`src/rtl/data_mem_lsu.sv`:
```
// RV32 load/store data memory: byte/half/word accesses over a valid/ready request
// channel, one registered, stallable response per accepted request.
module data_mem_lsu #(
  parameter int ADDR_WIDTH    = 32,
  parameter int MEM_SIZE      = 64,
  parameter int ERR_CNT_WIDTH = 8
) (
  input  logic                     clk,
  input  logic                     rst_n,
  input  logic                     req_valid,
  output logic                     req_ready,
  input  logic                     req_we,
  input  logic [ADDR_WIDTH-1:0]    req_addr,
  input  logic [31:0]              req_wdata,
  input  logic [2:0]               req_funct3,
  output logic                     rsp_valid,
  input  logic                     rsp_ready,
  output logic [31:0]              rsp_rdata,
  output logic                     rsp_err,
  output logic [ERR_CNT_WIDTH-1:0] err_cnt
);

  localparam int IDX_W = $clog2(MEM_SIZE);

  localparam logic [2:0] F3_B  = 3'b000;
  localparam logic [2:0] F3_H  = 3'b001;
  localparam logic [2:0] F3_W  = 3'b010;
  localparam logic [2:0] F3_BU = 3'b100;
  localparam logic [2:0] F3_HU = 3'b101;

  typedef enum logic {S_EMPTY, S_FULL} state_e;

  state_e                   state_q, state_d;
  logic [31:0]              rsp_rdata_q, rsp_rdata_d;
  logic                     rsp_err_q, rsp_err_d;
  logic [ERR_CNT_WIDTH-1:0] err_cnt_q, err_cnt_d;

  logic [31:0] mem_q [MEM_SIZE] = '{default: '0};

  logic [IDX_W-1:0] idx;
  logic [1:0]       off;
  logic             misaligned, illegal, req_err;
  logic             accept, consume, mem_we;
  logic [3:0]       byte_en;
  logic [31:0]      wdata_lanes, rd_word, load_data;
  logic [7:0]       rd_byte;
  logic [15:0]      rd_half;

  // Upper address bits are deliberately ignored: accesses wrap modulo MEM_SIZE.
  if (ADDR_WIDTH > IDX_W + 2) begin : g_unused_addr
    logic unused_addr_hi;
    assign unused_addr_hi = ^req_addr[ADDR_WIDTH-1:IDX_W+2];
  end

  assign idx     = req_addr[IDX_W+1:2];
  assign off     = req_addr[1:0];
  assign accept  = req_valid && req_ready;
  assign consume = rsp_valid && rsp_ready;
  assign req_err = misaligned || illegal;
  assign mem_we  = accept && req_we && !req_err;

  // NOTE: every always_comb output gets a default first so no latch is inferred.
  always_comb begin
    misaligned = 1'b0;
    illegal    = 1'b0;
    case (req_funct3)
      F3_B:  ;
      F3_H:  misaligned = off[0];
      F3_W:  misaligned = |off;
      F3_BU: illegal    = req_we;
      F3_HU: begin
        illegal    = req_we;
        misaligned = off[0];
      end
      default: illegal = 1'b1;
    endcase
  end

  always_comb begin
    byte_en     = 4'b1111;
    wdata_lanes = req_wdata;
    case (req_funct3)
      F3_B: begin
        byte_en     = 4'b0001 << off;
        wdata_lanes = {4{req_wdata[7:0]}};
      end
      F3_H: begin
        byte_en     = off[1] ? 4'b1100 : 4'b0011;
        wdata_lanes = {2{req_wdata[15:0]}};
      end
      default: ;
    endcase
  end

  // NOTE: the array has no reset; contents survive rst_n and only lane writes touch it.
  always_ff @(posedge clk or negedge rst_n) begin
    if (!rst_n) begin
    end else if (mem_we) begin
      for (int b = 0; b < 4; b++) begin
        if (byte_en[b]) mem_q[idx][8*b +: 8] <= wdata_lanes[8*b +: 8];
      end
    end
  end

  assign rd_word = mem_q[idx];
  assign rd_byte = rd_word[8*off +: 8];
  assign rd_half = rd_word[16*off[1] +: 16];

  always_comb begin
    load_data = rd_word;
    case (req_funct3)
      F3_B:  load_data = {{24{rd_byte[7]}}, rd_byte};
      F3_H:  load_data = {{16{rd_half[15]}}, rd_half};
      F3_BU: load_data = {24'h0, rd_byte};
      F3_HU: load_data = {16'h0, rd_half};
      default: ;
    endcase
  end

  // NOTE: sequential state uses non-blocking assignments only.
  always_ff @(posedge clk or negedge rst_n) begin
    if (!rst_n) begin
      state_q     <= S_EMPTY;
      rsp_rdata_q <= '0;
      rsp_err_q   <= 1'b0;
      err_cnt_q   <= '0;
    end else begin
      state_q     <= state_d;
      rsp_rdata_q <= rsp_rdata_d;
      rsp_err_q   <= rsp_err_d;
      err_cnt_q   <= err_cnt_d;
    end
  end

  // Accept takes priority: accept+consume keeps the register full with no bubble.
  always_comb begin
    state_d     = state_q;
    rsp_rdata_d = rsp_rdata_q;
    rsp_err_d   = rsp_err_q;
    err_cnt_d   = err_cnt_q;
    if (accept) begin
      state_d     = S_FULL;
      rsp_err_d   = req_err;
      rsp_rdata_d = (req_err || req_we) ? 32'h0 : load_data;
      if (req_err && (err_cnt_q != '1)) err_cnt_d = err_cnt_q + ERR_CNT_WIDTH'(1);
    end else if (consume) begin
      state_d = S_EMPTY;
    end
  end

  always_comb begin
    rsp_valid = (state_q == S_FULL);
    req_ready = !rsp_valid || rsp_ready;
    rsp_rdata = rsp_rdata_q;
    rsp_err   = rsp_err_q;
    err_cnt   = err_cnt_q;
  end

endmodule

```
`config.mk`:
```
export PLATFORM = asap7
export DESIGN_NAME = data_mem_lsu
export DESIGN_NICKNAME = d
export VERILOG_FILES = /design/src/rtl/data_mem_lsu.sv
export SDC_FILE = /design/constraint.sdc
export NUM_CORES = 2
export LEC_CHECK = 0
export BUFFER_PORTS_ARGS = -buffer_cell BUFx2_ASAP7_75t_R
export CAP_MARGIN = 20
export CORE_UTILIZATION = 50
export CORNER = TC
export CTS_CLUSTER_SIZE = 25
export DETAILED_ROUTE_END_ITERATION = 10
export HOLD_SLACK_MARGIN = 12.0
export PLACE_DENSITY_LB_ADDON = 0.25
export SYNTH_ARGS = -nofsm -noshare
export SYNTH_HDL_FRONTEND = slang
export SYNTH_SLANG_ARGS = --single-unit
```
`constraint.sdc`:
```
# times in ps, capacitances in fF
create_clock -name clk -period 362 [get_ports clk]
set_input_delay 36.2 -clock clk [delete_from_list [all_inputs] [get_ports clk]]
set_output_delay 36.2 -clock clk [all_outputs]
set_load 10 [all_outputs]
```
`asap7_excerpts/config.mk`:
```
# Excerpt of asap7/config.mk
# The design's config.mk overrides what is set with ?=.
export DONT_USE_CELLS          = *x1p*_ASAP7* *xp*_ASAP7*
export DONT_USE_CELLS          += SDF* ICG*
export IO_PLACER_H             ?= M4
export IO_PLACER_V             ?= M5
export PLACE_DENSITY ?= 0.60
export MIN_ROUTING_LAYER       ?= M2
export MIN_CLK_ROUTING_LAYER   ?= M4
export MAX_ROUTING_LAYER       ?= M7
```
`asap7_excerpts/tech.lef`:
```
# Excerpt of asap7/lef/asap7_tech_1x_201209.lef
LAYER M2
  TYPE ROUTING ;
  DIRECTION HORIZONTAL ;
  WIDTH 0.018 ;
  PITCH 0.045 0.036 ;
END M2
LAYER M3
  TYPE ROUTING ;
  DIRECTION VERTICAL ;
  PITCH 0.036 ;
  WIDTH 0.018 ;
END M3
LAYER M4
  TYPE ROUTING ;
  DIRECTION HORIZONTAL ;
  PITCH 0.048 ;
  WIDTH 0.024 ;
END M4
LAYER M5
  TYPE ROUTING ;
  DIRECTION VERTICAL ;
  PITCH 0.048 ;
  WIDTH 0.024 ;
END M5
LAYER M6
  TYPE ROUTING ;
  DIRECTION HORIZONTAL ;
  PITCH 0.064 ;
  WIDTH 0.032 ;
END M6
LAYER M7
  TYPE ROUTING ;
  DIRECTION VERTICAL ;
  PITCH 0.064 ;
  WIDTH 0.032 ;
  TYPE ROUTING ;
  DIRECTION VERTICAL ;
END M7
# Excerpt of asap7/lef/asap7sc7p5t_28_R_1x_220121a.lef
SITE asap7sc7p5t
  CLASS CORE ;
  SIZE 0.054 BY 0.270 ;
END asap7sc7p5t
```
`asap7_excerpts/setRC.tcl`:
```
# Excerpt of asap7/setRC.tcl
# Resistance in kohm and capacitance in fF, per um of wire. Final timing uses extracted values instead.
set_layer_rc -layer M2 -resistance 4.62311E-02 -capacitance 1.84542E-01
set_layer_rc -layer M3 -resistance 3.63251E-02 -capacitance 1.53955E-01
set_layer_rc -layer M4 -resistance 2.03083E-02 -capacitance 1.89434E-01
set_layer_rc -layer M5 -resistance 1.93005E-02 -capacitance 1.71593E-01
set_layer_rc -layer M6 -resistance 1.18619E-02 -capacitance 1.76146E-01
set_layer_rc -layer M7 -resistance 1.25311E-02 -capacitance 1.47030E-01
set_wire_rc -signal -resistance 3.23151E-02 -capacitance 1.73323E-01
set_wire_rc -clock -resistance 5.13971E-02 -capacitance 1.44549E-01
```
`asap7_excerpts/cells.lib`:
```
/* Excerpt of the cell library that the flow read, with its values unchanged. Cells: for some kinds
   of gate, the type with the most instances after synthesis. It also covers part of the worst setup
   path after layout. Some of that path's arcs have their delay table, in full. Where several tables
   fit an arc's edges, the slowest sets its delay; tables that set no delay on this path are left
   out. Units and nominal conditions, the same in each file, are given once. Other cells, attributes
   and tables are omitted. */
/* asap7/lib/NLDM/asap7sc7p5t_AO_RVT_TT_nldm_211120.lib.gz */
library (asap7sc7p5t_AO_RVT_TT_nldm_211120) {
  delay_model : table_lookup;
  capacitive_load_unit (1,ff);
  leakage_power_unit : "1pW";
  time_unit : "1ps";
  voltage_unit : "1V";
  input_threshold_pct_fall : 50;
  input_threshold_pct_rise : 50;
  nom_temperature : 25;
  nom_voltage : 0.7;
  output_threshold_pct_fall : 50;
  output_threshold_pct_rise : 50;
  slew_lower_threshold_pct_fall : 10;
  slew_lower_threshold_pct_rise : 10;
  slew_upper_threshold_pct_fall : 90;
  slew_upper_threshold_pct_rise : 90;
  operating_conditions (PVT_0P7V_25C) {
    process : 1;
    temperature : 25;
    voltage : 0.7;
  }
  lu_table_template (delay_template_7x7_x1) {
    variable_1 : input_net_transition;
    variable_2 : total_output_net_capacitance;
  }
  cell (AO21x2_ASAP7_75t_R) {
    area : 0.10206;
    pin (Y) {
      direction : output;
      function : "(A1 * A2) + (B)";
      max_capacitance : 92.16;
      timing () {
        related_pin : "B";
        timing_sense : positive_unate;
        timing_type : combinational;
        when : "(!A1 * A2)";
        cell_fall (delay_template_7x7_x1) {
          index_1 ("5, 10, 20, 40, 80, 160, 320");
          index_2 ("1.44, 2.88, 5.76, 11.52, 23.04, 46.08, 92.16");
          values ( \
            "25.3696, 28.8538, 34.6081, 44.69, 63.7281, 101.22, 175.987", \
            "26.6295, 30.1124, 35.8648, 45.9498, 64.9904, 102.484, 177.252", \
            "29.1894, 32.6963, 38.4512, 48.5355, 67.5817, 105.079, 179.854", \
            "34.1224, 37.5864, 43.2999, 53.4148, 72.4574, 109.941, 184.702", \
            "41.351, 45.0152, 50.9748, 61.3728, 80.532, 118.021, 192.775", \
            "52.1815, 56.1485, 62.4255, 72.9773, 92.2579, 129.884, 204.626", \
            "67.6085, 72.0037, 78.7969, 89.6165, 109.178, 146.751, 221.601" \
          );
        }
      }
    }
    pin (A1) {
      direction : input;
      capacitance : 0.556339;
    }
    pin (A2) {
      direction : input;
      capacitance : 0.5718;
    }
    pin (B) {
      direction : input;
      capacitance : 0.572446;
    }
  }
}
/* asap7/lib/NLDM/asap7sc7p5t_INVBUF_RVT_TT_nldm_220122.lib.gz */
library (asap7sc7p5t_INVBUF_RVT_TT_nldm_211120) {
  lu_table_template (delay_template_7x7_x1) {
    variable_1 : input_net_transition;
    variable_2 : total_output_net_capacitance;
  }
  cell (BUFx2_ASAP7_75t_R) {
    area : 0.0729;
    leakage_power () {
      value : 136.426;
    }
    pin (Y) {
      direction : output;
      function : "A";
      max_capacitance : 92.16;
    }
    pin (A) {
      direction : input;
      capacitance : 0.534279;
    }
  }
  cell (BUFx6f_ASAP7_75t_R) {
    area : 0.1458;
    pin (Y) {
      direction : output;
      function : "A";
      max_capacitance : 184.32;
      timing () {
        related_pin : "A";
        timing_sense : positive_unate;
        timing_type : combinational;
        cell_fall (delay_template_7x7_x1) {
          index_1 ("5, 10, 20, 40, 80, 160, 320");
          index_2 ("2.88, 5.76, 11.52, 23.04, 46.08, 92.16, 184.32");
          values ( \
            "15.8558, 18.1043, 21.8641, 28.5753, 41.4033, 66.7055, 117.228", \
            "17.6858, 19.9362, 23.7036, 30.4251, 43.2495, 68.5685, 119.083", \
            "21.2604, 23.4789, 27.2467, 33.9522, 46.7578, 72.028, 122.543", \
            "27.2737, 29.6023, 33.501, 40.2615, 53.0502, 78.4474, 128.971", \
            "35.5785, 38.1133, 42.1747, 49.1103, 61.9839, 87.2891, 137.748", \
            "46.8189, 49.6562, 54.0969, 61.3466, 74.2953, 99.6163, 150.213", \
            "62.2754, 65.5446, 70.569, 78.3292, 91.6669, 116.761, 167" \
          );
        }
      }
    }
    pin (A) {
      direction : input;
      capacitance : 1.20287;
    }
  }
  cell (INVx2_ASAP7_75t_R) {
    area : 0.05832;
    pin (Y) {
      direction : output;
      function : "!A";
      max_capacitance : 92.16;
      timing () {
        related_pin : "A";
        timing_sense : negative_unate;
        timing_type : combinational;
        cell_fall (delay_template_7x7_x1) {
          index_1 ("5, 10, 20, 40, 80, 160, 320");
          index_2 ("1.44, 2.88, 5.76, 11.52, 23.04, 46.08, 92.16");
          values ( \
            "5.72438, 8.12161, 12.8499, 22.1735, 40.862, 78.2716, 153.012", \
            "7.30973, 9.83937, 14.5092, 23.8839, 42.5137, 79.938, 154.639", \
            "9.59509, 12.9774, 18.1067, 27.4291, 46.1422, 83.5147, 158.124", \
            "12.5998, 17.2747, 24.2315, 34.7631, 53.3924, 90.5851, 165.239", \
            "16.4394, 22.9061, 32.6405, 46.77, 67.9027, 104.956, 179.416", \
            "21.1929, 30.1373, 43.4081, 62.7872, 91.71, 134.283, 208.809", \
            "26.7563, 38.9331, 57.5861, 84.5454, 124.127, 182.486, 267.653" \
          );
        }
      }
    }
    pin (A) {
      direction : input;
      capacitance : 1.19281;
    }
  }
}
/* asap7/lib/NLDM/asap7sc7p5t_OA_RVT_TT_nldm_211120.lib.gz */
library (asap7sc7p5t_OA_RVT_TT_nldm_211120) {
  cell (OA21x2_ASAP7_75t_R) {
    area : 0.10206;
    leakage_power () {
      value : 177.822;
    }
    pin (Y) {
      direction : output;
      function : "(A1 * B) + (A2 * B)";
      max_capacitance : 92.16;
    }
    pin (A1) {
      direction : input;
      capacitance : 0.554684;
    }
    pin (A2) {
      direction : input;
      capacitance : 0.584891;
    }
    pin (B) {
      direction : input;
      capacitance : 0.572654;
    }
  }
}
/* asap7/lib/NLDM/asap7sc7p5t_SEQ_RVT_TT_nldm_220123.lib */
library (asap7sc7p5t_SEQ_RVT_TT_nldm_220123) {
  cell (DFFHQNx1_ASAP7_75t_R) {
    area : 0.2916;
    leakage_power () {
      value : 229.737;
    }
    pin (QN) {
      direction : output;
      function : "IQN";
      max_capacitance : 46.08;
    }
    pin (CLK) {
      direction : input;
      capacitance : 0.474736;
    }
    pin (D) {
      direction : input;
      capacitance : 0.558822;
    }
    ff (IQN,IQNN) {
      clocked_on : "CLK";
      next_state : "!D";
    }
  }
}
/* asap7/lib/NLDM/asap7sc7p5t_SIMPLE_RVT_TT_nldm_211120.lib.gz */
library (asap7sc7p5t_SIMPLE_RVT_TT_nldm_211120) {
  cell (NAND2x1_ASAP7_75t_R) {
    area : 0.08748;
    leakage_power () {
      value : 91.2355;
    }
    pin (Y) {
      direction : output;
      function : "(!A) + (!B)";
      max_capacitance : 46.08;
    }
    pin (A) {
      direction : input;
      capacitance : 0.990183;
    }
    pin (B) {
      direction : input;
      capacitance : 0.990331;
    }
  }
}
```
-- Cells and area after synthesis, for the excerpt's cell types
- cells by type (cell ; count ; area (um^2)):
    DFFHQNx1 ; 2048 ; 597.197
    OA21x2 ; 1938 ; 197.792
    NAND2x1 ; 1896 ; 165.862
    BUFx2 ; 911 ; 66.412
    BUFx6f ; 14 ; 2.041
    INVx2 ; 1 ; 0.058
    types not in the excerpt (43) ; 3198 ; 350.314
    all cells ; 10006 ; 1379.676

-- Worst setup path after layout, arc by arc
With extracted wires. A load is pins plus wire; the timer also models wire resistance, so a delay can differ from the table's value at that load.
- path kind: register -> register
- clock arrival at the launching flip-flop: 126.2 ps
- arcs (cell ; pins ; edges ; wire delay to the input (ps) ; input transition (ps) ; fanout ; load (fF) ; arc delay (ps)):
    DFFASRHQNx1 ; CLK->QN ; rise->rise ; 0.0 ; 16.0 ; 2 ; 1.24 ; 58.7
    OR2x2 ; B->Y ; rise->rise ; 0.1 ; 24.1 ; 2 ; 1.79 ; 24.9
    AND2x4 ; A->Y ; rise->rise ; 0.1 ; 12.7 ; 2 ; 1.57 ; 19.2
    AND4x2 ; A->Y ; rise->rise ; 0.2 ; 8.8 ; 2 ; 3.94 ; 40.7
    INVx2 ; A->Y ; rise->fall ; 1.1 ; 29.3 ; 4 ; 3.33 ; 15.6
    AO21x2 ; B->Y ; fall->fall ; 0.7 ; 18.6 ; 2 ; 5.50 ; 36.5
    BUFx10 ; A->Y ; fall->fall ; 2.3 ; 28.5 ; 30 ; 27.89 ; 32.2
    OR3x1 ; C->Y ; fall->fall ; 22.0 ; 73.4 ; 1 ; 1.27 ; 42.1
    BUFx6f ; A->Y ; fall->fall ; 0.1 ; 16.9 ; 16 ; 17.37 ; 26.3
    NAND2x1 ; B->Y ; fall->rise ; 8.1 ; 36.6 ; 1 ; 0.70 ; 16.9
    OA21x2 ; B->Y ; rise->rise ; 0.1 ; 17.5 ; 1 ; 0.79 ; 23.0
- data arrival time: 497.0 ps
- data required time: 468.6 ps
- slack: -28.4 ps

==> impl_metrics.yaml <==
clock_network:
  htreeDepth: 3
  cts-root-buf: "BUFx16f"
  insertion_delay_ps: 126
  cts-buffers-inserted: 116
  clk_path_buf_depth: 4
  clkTransAtPathRegs_ps: 18
  cts_setup_buffers: 0
  cts.sinks: 2090
  cts_tree: "done"
sta:
  period_share_pct: 107.8
  finalHoldViolations: 0
  rsz0062_at_grt: "true"
  slew_violations: 0
  skew_ps: 14.97
  setup_tns_ps: -10702
  fin_crit_ps: 390.4
  worst_slew_pin_slew_ps: 203.8
  relSlewSlack_pct: 36.32
  fmax_mhz: 2561
  setup_ws_ps: -28.41
  setup_violations: 1180
synth:
  async_flop_share_pct: 2.010
  yosys_warnings: 1
  syn_avg_cell_area_um2: 0.1379
  ys.flop_type: "DFFHQNx1"
  synth_cell_types: 49
  synth_seq_cells: 2090
  ys_seq_area_share_pct: 44.44
  netlist_area_um2: 1380
  syn-instance-count: 10010
power:
  ir_drop_v: 0.006738
  p_per_area_nw_per_um2: 9702
  p_leak_nw: 1716
cells_and_area:
  final_nets: 10560
  area_delta_synth_final_pct: 12.05
  layout-drive-gt1-share_pct: 44.58
  diodes: 0
  postLayoutCellArea_um2: 1546
  fillerInstances: 12890
global_routing:
  grt_usage_pct: 15.60
  busiest_layer: "M2"
  grt_max_degree: 72
  grt_use_m3_pct: 30.72
  overflow: 0
  grt_use_m4_pct: 5.309
  grt_pass1_vias: 84810
  grtUsagem2_pct: 38.05
  grt_pass1_wl_um: 56480
detailed_routing:
  routedWlPerCell_um: 3.603
  first_pass_iters: 4
  ant_nets: 0
  dr_total_vias: 100600
  viasPerCell: 9.014
  drt_wl_total_um: 40220
  dr.first_iter.drc_count: 2425
  drc: 0
hold_path:
  hold_class: "primary input to register"
setup_path:
  end_kind: "register"
  worst-setup-path-type: "register to register"
  arrival_ps: 497
  worst_ep_required_time_ps: 469
  crit_fanout: 30
  crit_path_start_kind: "register"
floorplan:
  die-area_um2: 2973
  start_util_pct: 50.18
  die_h_um: 54.53
  core_area_um2: 2749
  die_x_um: 54.53
  ios: 115
  rows: 194
placement:
  placed_area_um2: 1472
  place_congestion: 0.6179
  pre_cts_slack_ps: -115.1
  port_buffers: 90
  hpwl_um: 28580
job:
  cap_violations: 0
run_status:
  violations: "setup timing"
  outcome: "finished, violations left"
-- metal layers --
| metal | share of wire, % | up-vias | wire length (µm) |
|---|---|---|---|
| M7 | 0 | - | 0 |
| M6 | 0.067 | 0 | 27 |
| M5 | 2.1 | 20 | 854 |
| M4 | 15 | 535 | 6180 |
| M3 | 47 | 7937 | 18740 |
| M2 | 36 | 56780 | 14410 |
| M1 | - | 35340 | - |
-- cells by family after synthesis --
logic type	count (synthesis)	synth area share [%]
compound gates	3400	27.96
other cells	1	0.003170
xor+xnor	4	0.04650
simple gates	3186	20.56
flops	2090	44.44
buf+inv	1325	6.992
-- area by class of cell --
type	instances	area (µm²)	share of cell area (%)
Clock buffer	180	60.80	3.933
Timing Repair Buffer	1473	159.6	10.32
Clock inverter	26	3.397	0.2197
Inverter	176	7.844	0.5074
Tap cell	584	17.03	1.102
Sequential cell	2090	613.1	39.66
Tie cell	42	1.837	0.1188
Multi-Input combinational cell	6590	682.4	44.14
-- cells in the mapped netlist, types with 2 or more instances --
| cell type | number | area, µm² |
|---|---|---|
| DFFHQNx1 | 2048 | 597.2 |
| OA21x2 | 1938 | 197.8 |
| NAND2x1 | 1896 | 165.9 |
| BUFx2 | 911 | 66.41 |
| OR3x1 | 391 | 34.20 |
| AO21x1 | 375 | 32.81 |
| OA22x2 | 330 | 48.11 |
| NOR2x1 | 328 | 28.69 |
| OAI22x1 | 293 | 42.72 |
| BUFx3 | 211 | 18.46 |
| OA211x2 | 184 | 21.46 |
| AND2x2 | 183 | 16.01 |
| INVx1 | 174 | 7.611 |
| OR4x1 | 121 | 12.35 |
| AND4x1 | 112 | 11.43 |
| AND3x1 | 92 | 8.048 |
| OAI21x1 | 52 | 6.065 |
| DFFASRHQNx1 | 42 | 15.92 |
| OA33x2 | 42 | 6.124 |
| AO221x1 | 31 | 4.520 |
| AO31x2 | 28 | 6.532 |
| OR2x2 | 28 | 2.449 |
| OA222x2 | 27 | 4.724 |
| AOI22x1 | 22 | 3.208 |
| AOI21x1 | 18 | 2.100 |
| AO32x1 | 14 | 1.633 |
| BUFx6f | 14 | 2.041 |
| OR5x1 | 13 | 1.516 |
| AO211x2 | 12 | 2.799 |
| AO22x1 | 11 | 1.443 |
| BUFx4f | 11 | 1.283 |
| AO22x2 | 10 | 1.458 |
| AND5x1 | 8 | 0.9331 |
| NAND2x2 | 5 | 0.7290 |
| AO33x2 | 4 | 0.5832 |
| AOI211x1 | 4 | 0.6998 |
| NAND3x1 | 4 | 0.6415 |
| XNOR2x2 | 4 | 0.6415 |
| AO222x2 | 3 | 0.5249 |
| BUFx12f | 2 | 0.5249 |
| NOR2x2 | 2 | 0.2916 |
-- critical path, stage by stage (launching register included) --
cell and delay [ps]:
DFFASRHQNx1 59, OR2x2 25, AND2x4 19, AND4x2 41, INVx2 16, AO21x2 36
BUFx10 32, OR3x1 42, BUFx6f 26, NAND2x1 17, OA21x2 23
-- sequential cells by signal, indices dropped and copies added, names as in the netlist --
name / flops
rsp_valid: 1
mem_q: 2048
rsp_err: 1
rsp_rdata: 32
err_cnt: 8
-- metrics by stage --
stage	hold WS (ps)	util, %	cells	power (W)
floorplan	15.04	-	10050	0.008436
global placement	58.40	53.55	10830	0.008896
detailed placement	59.09	53.55	10830	0.008902
CTS	12.00	56.23	11160	0.01497
global route	22.80	56.23	11160	0.01520
finish	31.16	56.23	11160	0.01500
-- placed cells by master (no fill, tap or decap), types with 52 or more instances in the layout --
| cell type | count |
|---|---|
| OR3x1 | 391 |
| AO21x1 | 352 |
| OA21x2 | 1938 |
| AND2x2 | 182 |
| INVx1 | 172 |
| BUFx3 | 706 |
| NAND2x1 | 1692 |
| OAI21x1 | 52 |
| BUFx2 | 223 |
| AND4x1 | 111 |
| DFFHQNx1 | 2048 |
| NOR2x1 | 328 |
| OA22x2 | 330 |
| BUFx6f | 546 |
| BUFx24 | 119 |
| AND3x1 | 92 |
| OAI22x1 | 293 |
| OA211x2 | 184 |
| NAND2x2 | 209 |
| OR4x1 | 121 |
-- worst paths after layout --
kind	from	end	slack (ps)	cells past startpoint
min	req_wdata[30]	mem_q[1][30]	31	6
min in group asynchronous	rst_n	err_cnt[7]	33	7
max	rsp_valid	mem_q[58][1]	-28	10
min reg2reg	err_cnt[7]	err_cnt[7]	59	1
max in group asynchronous	rst_n	rsp_rdata[3]	264	7
max reg2reg	rsp_valid	mem_q[58][1]	-28	10
-- what timing repair did --
action,in CTS,in global routing
cloned,1,0
hold buffers,120,0
setup endpoints to repair,1003,1846
pin swaps,34,12
endpoints found under the hold margin,1740,0
resized for setup,14,1
-- power breakdown --
group          switching (W)  internal (W)  total [W]
registers          0.0000994       0.00698    0.00708
logic               0.000923      0.000723    0.00165
clock network        0.00252       0.00376    0.00627
(Power assumes the default switching activity.)
